==> config.mk <==
export PLATFORM = ihp-sg13g2
export DESIGN_NAME = uart_rx
export DESIGN_NICKNAME = d
export VERILOG_FILES = /design/src/rtl/uart_pkg.sv /design/src/rtl/uart_rx_sync.sv /design/src/rtl/uart_rx.sv
export SDC_FILE = /design/constraint.sdc
export NUM_CORES = 1
export LEC_CHECK = 0
export ABC_AREA = 1
export ABC_CLOCK_PERIOD_IN_PS = 1100
export BUFFER_PORTS_ARGS = -buffer_cell sg13g2_buf_2
export CORE_ASPECT_RATIO = 0.9
export CORE_MARGIN = 25
export CORE_UTILIZATION = 53
export DETAILED_ROUTE_END_ITERATION = 8
export PLACE_DENSITY_LB_ADDON = 0.1
export SLEW_MARGIN = 20
export SYNTH_ARGS = -nofsm -noshare
export SYNTH_HDL_FRONTEND = slang
export SYNTH_SLANG_ARGS = --single-unit
==> constraint.sdc <==
create_clock -name clk -period 1.1 [get_ports clk]
set_input_delay 0 -clock clk [delete_from_list [all_inputs] [get_ports clk]]
set_output_delay 0 -clock clk [all_outputs]
set_load 0.02 [all_outputs]
==> src/rtl/uart_pkg.sv <==
// Shared UART constants and FSM state encoding for uart_tx / uart_rx.
package uart_pkg;

  localparam int unsigned CLK_FREQ = 12_000_000;
  localparam int unsigned BAUD     = 9600;
  localparam int unsigned DIVISOR  = CLK_FREQ / BAUD;
  localparam int unsigned HALF     = DIVISOR / 2;

  localparam int unsigned CNT_W    = 13;
  localparam int unsigned DATA_W   = 8;
  localparam int unsigned IDX_W    = 3;

  typedef enum logic [1:0] {
    IDLE      = 2'd0,
    START_BIT = 2'd1,
    DATA_BITS = 2'd2,
    STOP_BIT  = 2'd3
  } uart_state_e;

endpackage

==> src/rtl/uart_rx_sync.sv <==
// Two-flop synchroniser for the asynchronous rx line plus falling-edge detect.
module uart_rx_sync (
  input  logic clk,
  input  logic reset,
  input  logic rx_i,
  output logic rx_sync_o,
  output logic start_edge_o
);

  logic meta_q;
  logic sync_q;
  logic prev_q;

  // Flops reset to the idle-high line level so reset never fakes a start edge.
  always_ff @(posedge clk) begin
    if (reset) begin
      meta_q <= 1'b1;
      sync_q <= 1'b1;
      prev_q <= 1'b1;
    end else begin
      meta_q <= rx_i;
      sync_q <= meta_q;
      prev_q <= sync_q;
    end
  end

  assign rx_sync_o    = sync_q;
  assign start_edge_o = prev_q & ~sync_q;

endmodule

==> src/rtl/uart_rx.sv <==
// 8N1 UART receiver: start-bit glitch rejection, mid-bit sampling, stop-bit check.
module uart_rx
  import uart_pkg::*;
#(
  parameter int unsigned CLK_FREQ = uart_pkg::CLK_FREQ,
  parameter int unsigned BAUD     = uart_pkg::BAUD
) (
  input  logic                clk,
  input  logic                reset,
  input  logic                rx_in,
  output logic [DATA_W-1:0]   rx_data,
  output logic                rx_valid,
  output logic                frame_err,
  output logic                rx_busy
);

  localparam int unsigned BIT_CLKS  = CLK_FREQ / BAUD;
  localparam int unsigned HALF_CLKS = BIT_CLKS / 2;
  localparam logic [CNT_W-1:0] BIT_LAST  = CNT_W'(BIT_CLKS - 1);
  localparam logic [CNT_W-1:0] HALF_LAST = CNT_W'(HALF_CLKS - 1);

  logic rx_sync;
  logic start_edge;

  uart_state_e              state_q, state_d;
  logic [CNT_W-1:0]         cnt_q, cnt_d;
  logic [IDX_W-1:0]         idx_q, idx_d;
  logic [DATA_W-1:0]        shift_q, shift_d;
  logic [DATA_W-1:0]        data_q, data_d;
  logic                     valid_q, valid_d;
  logic                     ferr_q, ferr_d;

  uart_rx_sync u_sync (
    .clk          (clk),
    .reset        (reset),
    .rx_i         (rx_in),
    .rx_sync_o    (rx_sync),
    .start_edge_o (start_edge)
  );

  // State and datapath registers; reset mid-frame drops the partial byte.
  always_ff @(posedge clk) begin
    if (reset) begin
      state_q <= IDLE;
      cnt_q   <= '0;
      idx_q   <= '0;
      shift_q <= '0;
      data_q  <= '0;
      valid_q <= 1'b0;
      ferr_q  <= 1'b0;
    end else begin
      state_q <= state_d;
      cnt_q   <= cnt_d;
      idx_q   <= idx_d;
      shift_q <= shift_d;
      data_q  <= data_d;
      valid_q <= valid_d;
      ferr_q  <= ferr_d;
    end
  end

  // Next-state logic: bit timing counts from START_BIT entry; STOP exits at mid-bit.
  always_comb begin
    state_d = state_q;
    cnt_d   = cnt_q;
    idx_d   = idx_q;
    shift_d = shift_q;
    data_d  = data_q;
    valid_d = 1'b0;
    ferr_d  = 1'b0;

    case (state_q)
      IDLE: begin
        cnt_d = '0;
        // Edge-triggered only: a line held low (break) cannot restart reception.
        if (start_edge) begin
          state_d = START_BIT;
        end
      end

      START_BIT: begin
        if (cnt_q == HALF_LAST) begin
          cnt_d = '0;
          idx_d = '0;
          // Line back high at the start-bit centre means it was a glitch.
          state_d = rx_sync ? IDLE : DATA_BITS;
        end else begin
          cnt_d = cnt_q + CNT_W'(1);
        end
      end

      DATA_BITS: begin
        if (cnt_q == BIT_LAST) begin
          cnt_d          = '0;
          shift_d[idx_q] = rx_sync;
          if (idx_q == IDX_W'(DATA_W - 1)) begin
            state_d = STOP_BIT;
          end else begin
            idx_d = idx_q + IDX_W'(1);
          end
        end else begin
          cnt_d = cnt_q + CNT_W'(1);
        end
      end

      STOP_BIT: begin
        if (cnt_q == BIT_LAST) begin
          cnt_d   = '0;
          state_d = IDLE;
          if (rx_sync) begin
            data_d  = shift_q;
            valid_d = 1'b1;
          end else begin
            ferr_d  = 1'b1;
          end
        end else begin
          cnt_d = cnt_q + CNT_W'(1);
        end
      end

      default: begin
        state_d = IDLE;
      end
    endcase
  end

  assign rx_data   = data_q;
  assign rx_valid  = valid_q;
  assign frame_err = ferr_q;
  assign rx_busy   = (state_q != IDLE);

endmodule

# After elaboration in Yosys (flattened, before gate mapping)
# Cells that the tools add are included.
totals:
  output_inout_bits: 11
  register_bits: 39
  input_bits: 3
  word_cells: 59
op_classes:
  n_eq_ne: 12
  bitwise_logic: 4
  add_sub_neg: 2
  order_cmp: 2
  muxes: 19
  n_reduce_logical: 10
op_table:
  columns: ["cell", "n"]
  rows:
  - ["13-bit case mux with 3 select lines", 1]
  - ["13-bit 2-to-1 mux", 2]
  - ["13-bit by 1-bit adder with 13-bit output (second input constant)", 1]
  - ["13-bit by 10-bit equality test with 1-bit output (second input constant)", 1]
  - ["13-bit by 11-bit equality test with 1-bit output (second input constant)", 1]
  - ["2-bit 2-to-1 mux", 6]
  - ["2-bit inequality test (second input constant)", 6]
  - ["3-bit 2-to-1 mux", 3]
  - ["8-bit bitwise mux", 1]
  - ["2-bit case mux with 4 select lines", 1]
  - ["3-bit case mux with 2 select lines", 1]
  - ["5-bit AND reduction", 1]
  - ["2-bit equality test (second input constant)", 2]
  - ["3-bit by 4-bit less-than comparator with 1-bit output (second input constant)", 1]
  - ["4-bit AND reduction", 1]
  - ["2-bit nonzero test", 2]
  - ["3-bit by 1-bit adder with 3-bit output (second input constant)", 1]
  - ["1-bit demux with 3-bit select", 1]
  - ["3-bit equality test (second input constant)", 1]
  - ["3-bit by 1-bit >= comparator with 1-bit output (second input constant)", 1]
  - ["1-bit 2-to-1 mux", 3]
  - ["1-bit inverter", 3]
  - ["3-bit AND reduction", 1]
  - ["3-bit OR reduction", 1]
  - ["6 further kinds", 6]

# Depth between registers and ports, before layout
# Gate-level depths: netlist of the first run.
depth:
  ltp_word: 5
  depth_mapped: 10

# Modules after synthesis
# A second synthesis of the first run with hierarchy kept.
unflattened:
  cells_unflattened: 234
  area_unflattened_um2: 3481.8
by_module_without_submodules:
  columns: ["module", "cells_per_inst", "instances", "seq_area_each_um2", "area_each_um2"]
  rows:
  - ["uart_rx", 221, 1, 1763.6, 3246.0]
  - ["uart_rx_sync", 13, 1, 147.0, 235.9]

# Least setup slack after synthesis of the first run
# OpenSTA, ideal clock, no wires.
synth_timing:
  kind: "register -> register"
  start: "register cnt_q[0]"
  end: "register cnt_q[12]"
  setup_ps: 119
  required_ps: 981
  slack_ps: 13
  synth_period_minus_slack_ps: 1087
  arrival_ps: 968
  stages_incl_launch_ff: 8
  n_path_buf: 0
  path_cell_list: "dfrbpq_1 nand2_2 nor3_2 nand4_1 nor3_2 nand3_1 nand2b_2 nor2b_2"
synth_between:
  elab_chain_cells: 3
  word_cells_on_any_way: 6
  classes_between: "add/sub: 1; eq/ne: 2; mux: 3"
synth_lines:
  columns: ["item", "line_no", "text"]
  rows:
  - ["start: declaration", "uart_rx.sv:26", "logic [CNT_W-1:0] cnt_q, cnt_d;"]
  - ["start signal: assignment", "uart_rx.sv:53", "cnt_q <= cnt_d;"]
  - ["13-bit by 1-bit adder with 13-bit output, or another cell as far along", "uart_rx.sv:88, uart_rx.sv:102, uart_rx.sv:117", null]
  - ["13-bit 2-to-1 mux, on equally long branches", "uart_rx.sv:82, uart_rx.sv:93, uart_rx.sv:107", null]
  - ["13-bit case mux with 3 select lines (*)", "uart_rx.sv:72", "case (state_q)"]
# Every way passes the cells marked *; elsewhere a longest branch is shown, timed or not.
# A chain may end at the register's enable or synchronous reset.

# Worst setup path after layout of the first run
layout_timing:
  start: "register cnt_q[5]"
  end: "register data_q[2], in the netlist rx_data[2]"
layout_between:
  elab_chain_cells: 2
layout_lines:
  columns: ["item", "line_no", "text"]
  rows:
  - ["13-bit by 11-bit equality test with 1-bit output", "uart_rx.sv:107", "if (cnt_q == BIT_LAST) begin"]
  - ["3-bit AND reduction (no line)", null, null]
  - ["end signal: assignment", "uart_rx.sv:56", "data_q <= data_d;"]
  - ["end: declaration", "uart_rx.sv:29", "logic [DATA_W-1:0] data_q, data_d;"]
# No other way between the ends.

==> reports/results.ini, run 1 <==
[route]
drc=0
vias_per_cell=5.03
drt-wirelength-per-cell_um=18.4
route.metal3.wl_mm=2.78
totalWireLength_mm=6.22
wl_metal2_mm=3.37
detail-route-antenna-nets=0
firstDrtPassIters=4
dr_total_vias=1700
metal4_wirelength_um=69
first_iter_violations=86

[hold_path]
hold_depth=4
hold_path_class=in2reg

[power]
powerDensity_mw_per_mm2=582
leakagePower_nw=107
power_frac_comb=0.066
p_sw_mw=0.448
ir_drop_mv=3.41
clkPwrFrac=0.226
p_sw_frac=0.164
power_frac_seq=0.708
internal_power_mw=2.29

[critical_path]
crit_chain=inv_4 > nor3_2 > nor2b_2 > nand2_2 > inv_2 > nand4_1 > buf_4 > buf_8 > nor2_2 > nor3_1
worstPathMaxFanout=8
start_kind=flop
required_ns=1.20
timing_worst_setup_path_type=reg2reg
cp.depth=10
end_kind=flop
worst-path-buf-inv=4
slowest_delay_ns=0.21
critical_path.slowest_cell=dfrbpq_2
critPathTopFamily=simple AND/OR/NAND/NOR gates
cp_data_arrival_time_ns=1.26
r2r_cells=10

[synthesis]
synth_flop_cell=dfrbpq_1
synth_comb_area_leader=simple AND/OR/NAND/NOR gates
avgSynthCellArea_um2=15.4
synth.area.mux_share=0
synth_compound_area_frac=0.0593
ys_ff_latch=39
synth_top_area_share=0.557
ys_seq_area_frac=0.557
yosys_warnings=1
synthSimpleGateAreaFrac=0.311
synth_most_common_cell=nor2_1
synth_cell_types=23
synth_xor_area_frac=0.00847
synth_top_area_cell=dfrbpq_1
synth_cells=223
syn_area_mm2=0.00343
ys_top_cells_by_area=dfrbpq_1 56%, nor2_1 9.5%, nor3_1 7.7%, nand2_1 4.9%, a21oi_1 4.8%
yosys-top-cells-count=45 x nor2_1, 39 x dfrbpq_1, 29 x nor3_1, 27 x inv_1, 23 x nand2_1

[global_routing]
antenna_found_initial=0
grt_usage=0.0516
grt_max_degree=9
grt_pass1_wl_mm=9.80
grt-ovfl-total=0
grt_pass1_vias=1842

[die]
io_pins=14
row_count=19
fp.dieW_um=135
nWellTaps=0
start_util=0.568
dieHeight_um=126
coreArea_mm2=0.00603
dieArea_mm2=0.0170

[layout]
area_delta_synth_final_pct=37.3
drive_above_1_share=0.293
num_antenna_cells=0
final_util=0.780
fin_area_mm2=0.00470
finalNetCount=342

[sta]
fmax_mhz=863
rsz0062_at_grt=true
period_minus_slack_ns=1.16
skew_ns=0.00877
setup_viol=24
drv_fanout=0
maxSlewViolCount=0
slew_headroom=0.918
hold_viol_final=0
tns_ns=-0.758
tightestPinTransition_ns=0.207
fin_crit_sh=1.05
worst_slack_ns=-0.0594

[clock_network]
clock_path_buffers=2
numClockSinks=39
cts_made_buffers=9
root_buffer=buf_4
htree_num_levels=3
clk_latency_ns=0.23
cts_tree=done
clk_pin_slew_worst_paths_ns=0.04

[run_status]
outcome=finished with violations
violations=negative setup slack

[placement]
portBuffers=13
dpl.hpwl_mm=4.30
gp_congestion=0.486
dpl_cell_area_mm2=0.00410

[flow_run]
maxCapViolCount=0

[per-stage QoR]
step	total power [mW]	std cells	worst slack (ns)	hold slack [ns]
final	2.74	338	-0.0594	0.0560
after global routing	2.84	338	-0.156	0.0593
after CTS	2.71	335	-0.0482	0.0532
after detailed placement	2.10	309	-0.0975	0.175
after global placement	2.10	309	-0.0337	0.163
after floorplan	2.06	261	0.0128	0.0968
[layout make-up]
type,instances,area (µm²)
flip-flops and latches,39,1920
multi-input cells,149,1550
fillers,276,1330
repair buffers,73,644
tie cells,39,283
inverters,28,180
clock buffers,9,131
clock inverters,1,5.44
[path summary, 6_finish.rpt]
kind	slack [ns]	endpoint	startpoint
hold / removal	0.06	cnt_q[12]	reset
hold reg to reg	0.27	u_sync.rx_sync_o	u_sync.meta_q
setup / recovery	-0.06	rx_data[2]	cnt_q[5]
setup reg to reg	-0.06	rx_data[2]	cnt_q[5]
[placed cells by master, fill, tap and decap left out, drive strengths merged]
cell	count
dfrbpq	39
nand3	5
a21o	1
nor4	4
tiehi	39
nand2	25
buf	80
inv	29
nor3	32
a21oi	18
nand2b	3
dlygate4sd3	2
o21ai	3
xnor2	2
nor2b	3
nand4	8
nor2	45
[cell families after synthesis]
family / Yosys count
buf+inv: 34
compound gates: 22
other cells: 1
flops: 39
simple gates: 125
xor+xnor: 2
[per-layer routing]
metal | share of wire | global-route usage | up-vias
Metal1 | - | - | 956
Metal2 | 0.54 | 0.121 | 727
Metal3 | 0.45 | 0.0883 | 17
Metal4 | 0.011 | 0 | 0
Metal5 | 0 | 0 | -
[timing repair]
item | 4_1_cts | 5_1_grt
setup buffers | 14 | 4
setup endpoints to repair | 28 | 33
gates cloned | 0 | 0
resized for setup | 34 | 34
pin swaps | 10 | 19
hold buffers | 2 | 0
hold endpoints to repair | 4 | 0
[registers in the layout (all words and copies together) (netlist names)]
name / flops
u_sync.prev_q: 1
u_sync.rx_sync_o: 1
state_q: 2
rx_valid: 1
frame_err: 1
u_sync.meta_q: 1
cnt_q: 13
idx_q: 3
shift_q: 8
rx_data: 8
[worst register-to-register path, delay by kind of cell (launching register included)]
kind	cells	stage delay, ns
and+or+nand+nor	6	0.50
DFF	1	0.21
buffers and inverters	4	0.32
[power groups by stage]
stage	logic (mW)	registers (mW)	clock network, mW
2_1_floorplan	0.102	1.96	0
3_3_place_gp	0.139	1.96	0
3_5_place_dp	0.138	1.96	0
4_1_cts	0.148	1.94	0.629
5_1_grt	0.202	1.94	0.701
6_report	0.181	1.94	0.618
Power figures use the tool's default switching activity.
==> inputs of run 2 (changes only) <==
--- a/config.mk
+++ b/config.mk
@@ -6,13 +6,14 @@
 export NUM_CORES = 1
 export LEC_CHECK = 0
 export ABC_AREA = 1
-export ABC_CLOCK_PERIOD_IN_PS = 1100
+export ABC_CLOCK_PERIOD_IN_PS = 1160
 export BUFFER_PORTS_ARGS = -buffer_cell sg13g2_buf_2
 export CORE_ASPECT_RATIO = 0.9
 export CORE_MARGIN = 25
-export CORE_UTILIZATION = 53
+export CORE_UTILIZATION = 55
 export DETAILED_ROUTE_END_ITERATION = 8
 export PLACE_DENSITY_LB_ADDON = 0.1
+export REMOVE_ABC_BUFFERS = 1
 export SLEW_MARGIN = 20
 export SYNTH_ARGS = -nofsm -noshare
 export SYNTH_HDL_FRONTEND = slang
==> constraint.sdc (replaced) <==
create_clock -name clk -period 1.16 [get_ports clk]
set_input_delay 0 -clock clk [delete_from_list [all_inputs] [get_ports clk]]
set_output_delay 0 -clock clk [all_outputs]
set_load 0.02 [all_outputs]
==> reports/results.ini, run 2 (synthesized netlist as in run 1, its figures left out) <==
[sta]
skew_ns=0.00989  ; +0.00112 ns
fin_crit_sh=1.10  ; +0.0451
period_minus_slack_ns=1.27  ; +0.116 ns
tightestPinTransition_ns=0.216  ; +0.00877 ns
drv_fanout=0  ; unchanged
slew_headroom=0.914  ; -0.00350
worst_slack_ns=-0.115  ; -0.0555 ns
setup_viol=21  ; -13%
maxSlewViolCount=0  ; unchanged
fmax_mhz=784  ; -9.1%
hold_viol_final=0  ; unchanged
rsz0062_at_grt=true

[clock_network]
htree_num_levels=3  ; unchanged
clock_path_buffers=2  ; unchanged
root_buffer=buf_4
cts_made_buffers=9  ; unchanged
numClockSinks=39  ; unchanged
clk_latency_ns=0.23  ; about the same
cts_tree=done
clk_pin_slew_worst_paths_ns=0.04  ; about the same

[power]
p_total_mw=2.58  ; -5.7%
ir_drop_mv=5.34  ; +57%
powerDensity_mw_per_mm2=559  ; -3.8%
leakagePower_nw=107  ; +0.54%

[die]
dieHeight_um=125  ; -1.1%
io_pins=14  ; unchanged
nWellTaps=0  ; unchanged
start_util=0.578  ; +0.00991
dieArea_mm2=0.0166  ; -2.2%
row_count=19  ; unchanged
coreArea_mm2=0.00593  ; -1.7%
fp.dieW_um=133  ; -1.2%

[layout]
fin_area_mm2=0.00461  ; -2.0%
nFillCells=257  ; -6.9%
multiInputGateArea_mm2=0.00150  ; -2.7%
finalNetCount=333  ; -2.6%
final_cell_mix=39 x tiehi, 39 x buf_1, 36 x dfrbpq_1, 31 x nor2_1, 22 x inv_1
num_antenna_cells=0  ; unchanged
area_delta_synth_final_pct=34.6
drive_above_1_share=0.274  ; -0.0193
top_register=cnt_q
ff_latch_area_mm2=0.00192  ; unchanged
largest_reg_flops=13  ; unchanged

[critical_path]
end_kind=flop
critical_path.slowest_cell=dfrbpq_1
worst-path-buf-inv=3  ; -1
critPathTopFamily=simple AND/OR/NAND/NOR gates
required_ns=1.27  ; +0.07 ns
timing_worst_setup_path_type=reg2reg
start_kind=flop
crit_path_frequent_cell=nand2_1
slowest_delay_ns=0.19  ; -0.02 ns
worstPathMaxFanout=8  ; unchanged
cp_data_arrival_time_ns=1.38  ; +0.12 ns
crit_chain=inv_2 > nor3_2 > buf_2 > nand4_1 > o21ai_1 > buf_4 > nand3_1 > nand2_1 > nand2_1 > nor2_1

[global_routing]
grt-ovfl-total=0  ; unchanged
grt_pass1_vias=1701  ; -7.7%
grt_max_degree=9  ; unchanged
grt_pass1_wl_mm=9.36  ; -4.5%
grt_usage=0.0506  ; -0.000952
antenna_found_initial=0  ; unchanged

[placement]
portBuffers=13  ; unchanged
dpl.hpwl_mm=4.17  ; -3.1%
gp_congestion=0.479  ; -1.4%
dpl_cell_area_mm2=0.00401  ; -2.1%

[flow_run]
maxCapViolCount=0  ; unchanged

[route]
detail-route-antenna-nets=0  ; unchanged
dr_total_vias=1718  ; +1.1%
firstDrtPassIters=4  ; unchanged
drc=0  ; unchanged
totalWireLength_mm=6.05  ; -2.8%
vias_per_cell=5.22  ; +3.8%
first_iter_violations=101  ; +17%
drt-wirelength-per-cell_um=18.4  ; -0.19%

[run_status]
outcome=finished with violations
violations=negative setup slack

[hold_path]
hold_path_class=in2reg

run 2: cell count changes in the layout (fill, tap and decap cells not counted), sizes merged:
cell  delta
buf      -9
run 2: final cells by class:
| class | instances | share of cell area |
|---|---|---|
| clock buffers | 9 | 0.0283 |
| clock inverters | 1 | 0.00118 |
| inverters | 28 | 0.0389 |
| multi-input cells | 149 | 0.326 |
| flip-flops and latches | 39 | 0.415 |
| tie cells | 39 | 0.0614 |
| repair buffers | 64 | 0.129 |
run 2: stage by stage:
| step | setup TNS, ns | std cells | hold slack (ns) | util | setup slack, ns |
|---|---|---|---|---|---|
| floorplan | -0.825 | 255 | 0.0527 | - | -0.103 |
| global placement | -0.709 | 300 | 0.162 | 0.676 | -0.0605 |
| detailed placement | -0.904 | 300 | 0.168 | 0.676 | -0.0810 |
| CTS | -0.0167 | 315 | 0.0551 | 0.725 | -0.0101 |
| global route | -3.02 | 329 | 0.0798 | 0.778 | -0.213 |
| finish | -0.883 | 329 | 0.0590 | 0.778 | -0.115 |
run 2: routing by layer:
layer   track usage  routed length (µm)  vias up
Metal1            -                   -      939
Metal5            0                   0        -
Metal4            0                 318        0
Metal3       0.0854                2730       35
Metal2        0.121                3000      744
run 2: tightest hold or removal path, delay by kind of cell:
kind / cells / cell delay (ns)
buf+inv: 1 / 0.09
simple gates: 3 / 0.17
run 2: timing repair:
| item | 4_1_cts | 5_1_grt |
|---|---|---|
| pin swaps | 4 | 17 |
| resized for setup | 15 | 48 |
| endpoints found under the setup margin | 18 | 31 |
| setup buffers | 3 | 14 |
| hold endpoints to repair | 4 | 0 |
| hold buffers | 2 | 0 |
run 2: power by group:
| part | switching (mW) | total, mW | internal (mW) |
|---|---|---|---|
| Combinational | 0.109 | 0.156 | 0.0469 |
| Clock | 0.302 | 0.589 | 0.287 |
| Sequential | 0.00725 | 1.83 | 1.83 |
| Total | 0.419 | 2.58 | 2.16 |
run 2: worst paths after layout:
path,cells after the start,slack (ns),start,to
max,10,-0.11,cnt_q[5],state_q[0]
min,4,0.06,reset,cnt_q[11]
max reg2reg,10,-0.11,cnt_q[5],state_q[0]
min reg2reg,1,0.28,u_sync.meta_q,u_sync.rx_sync_o
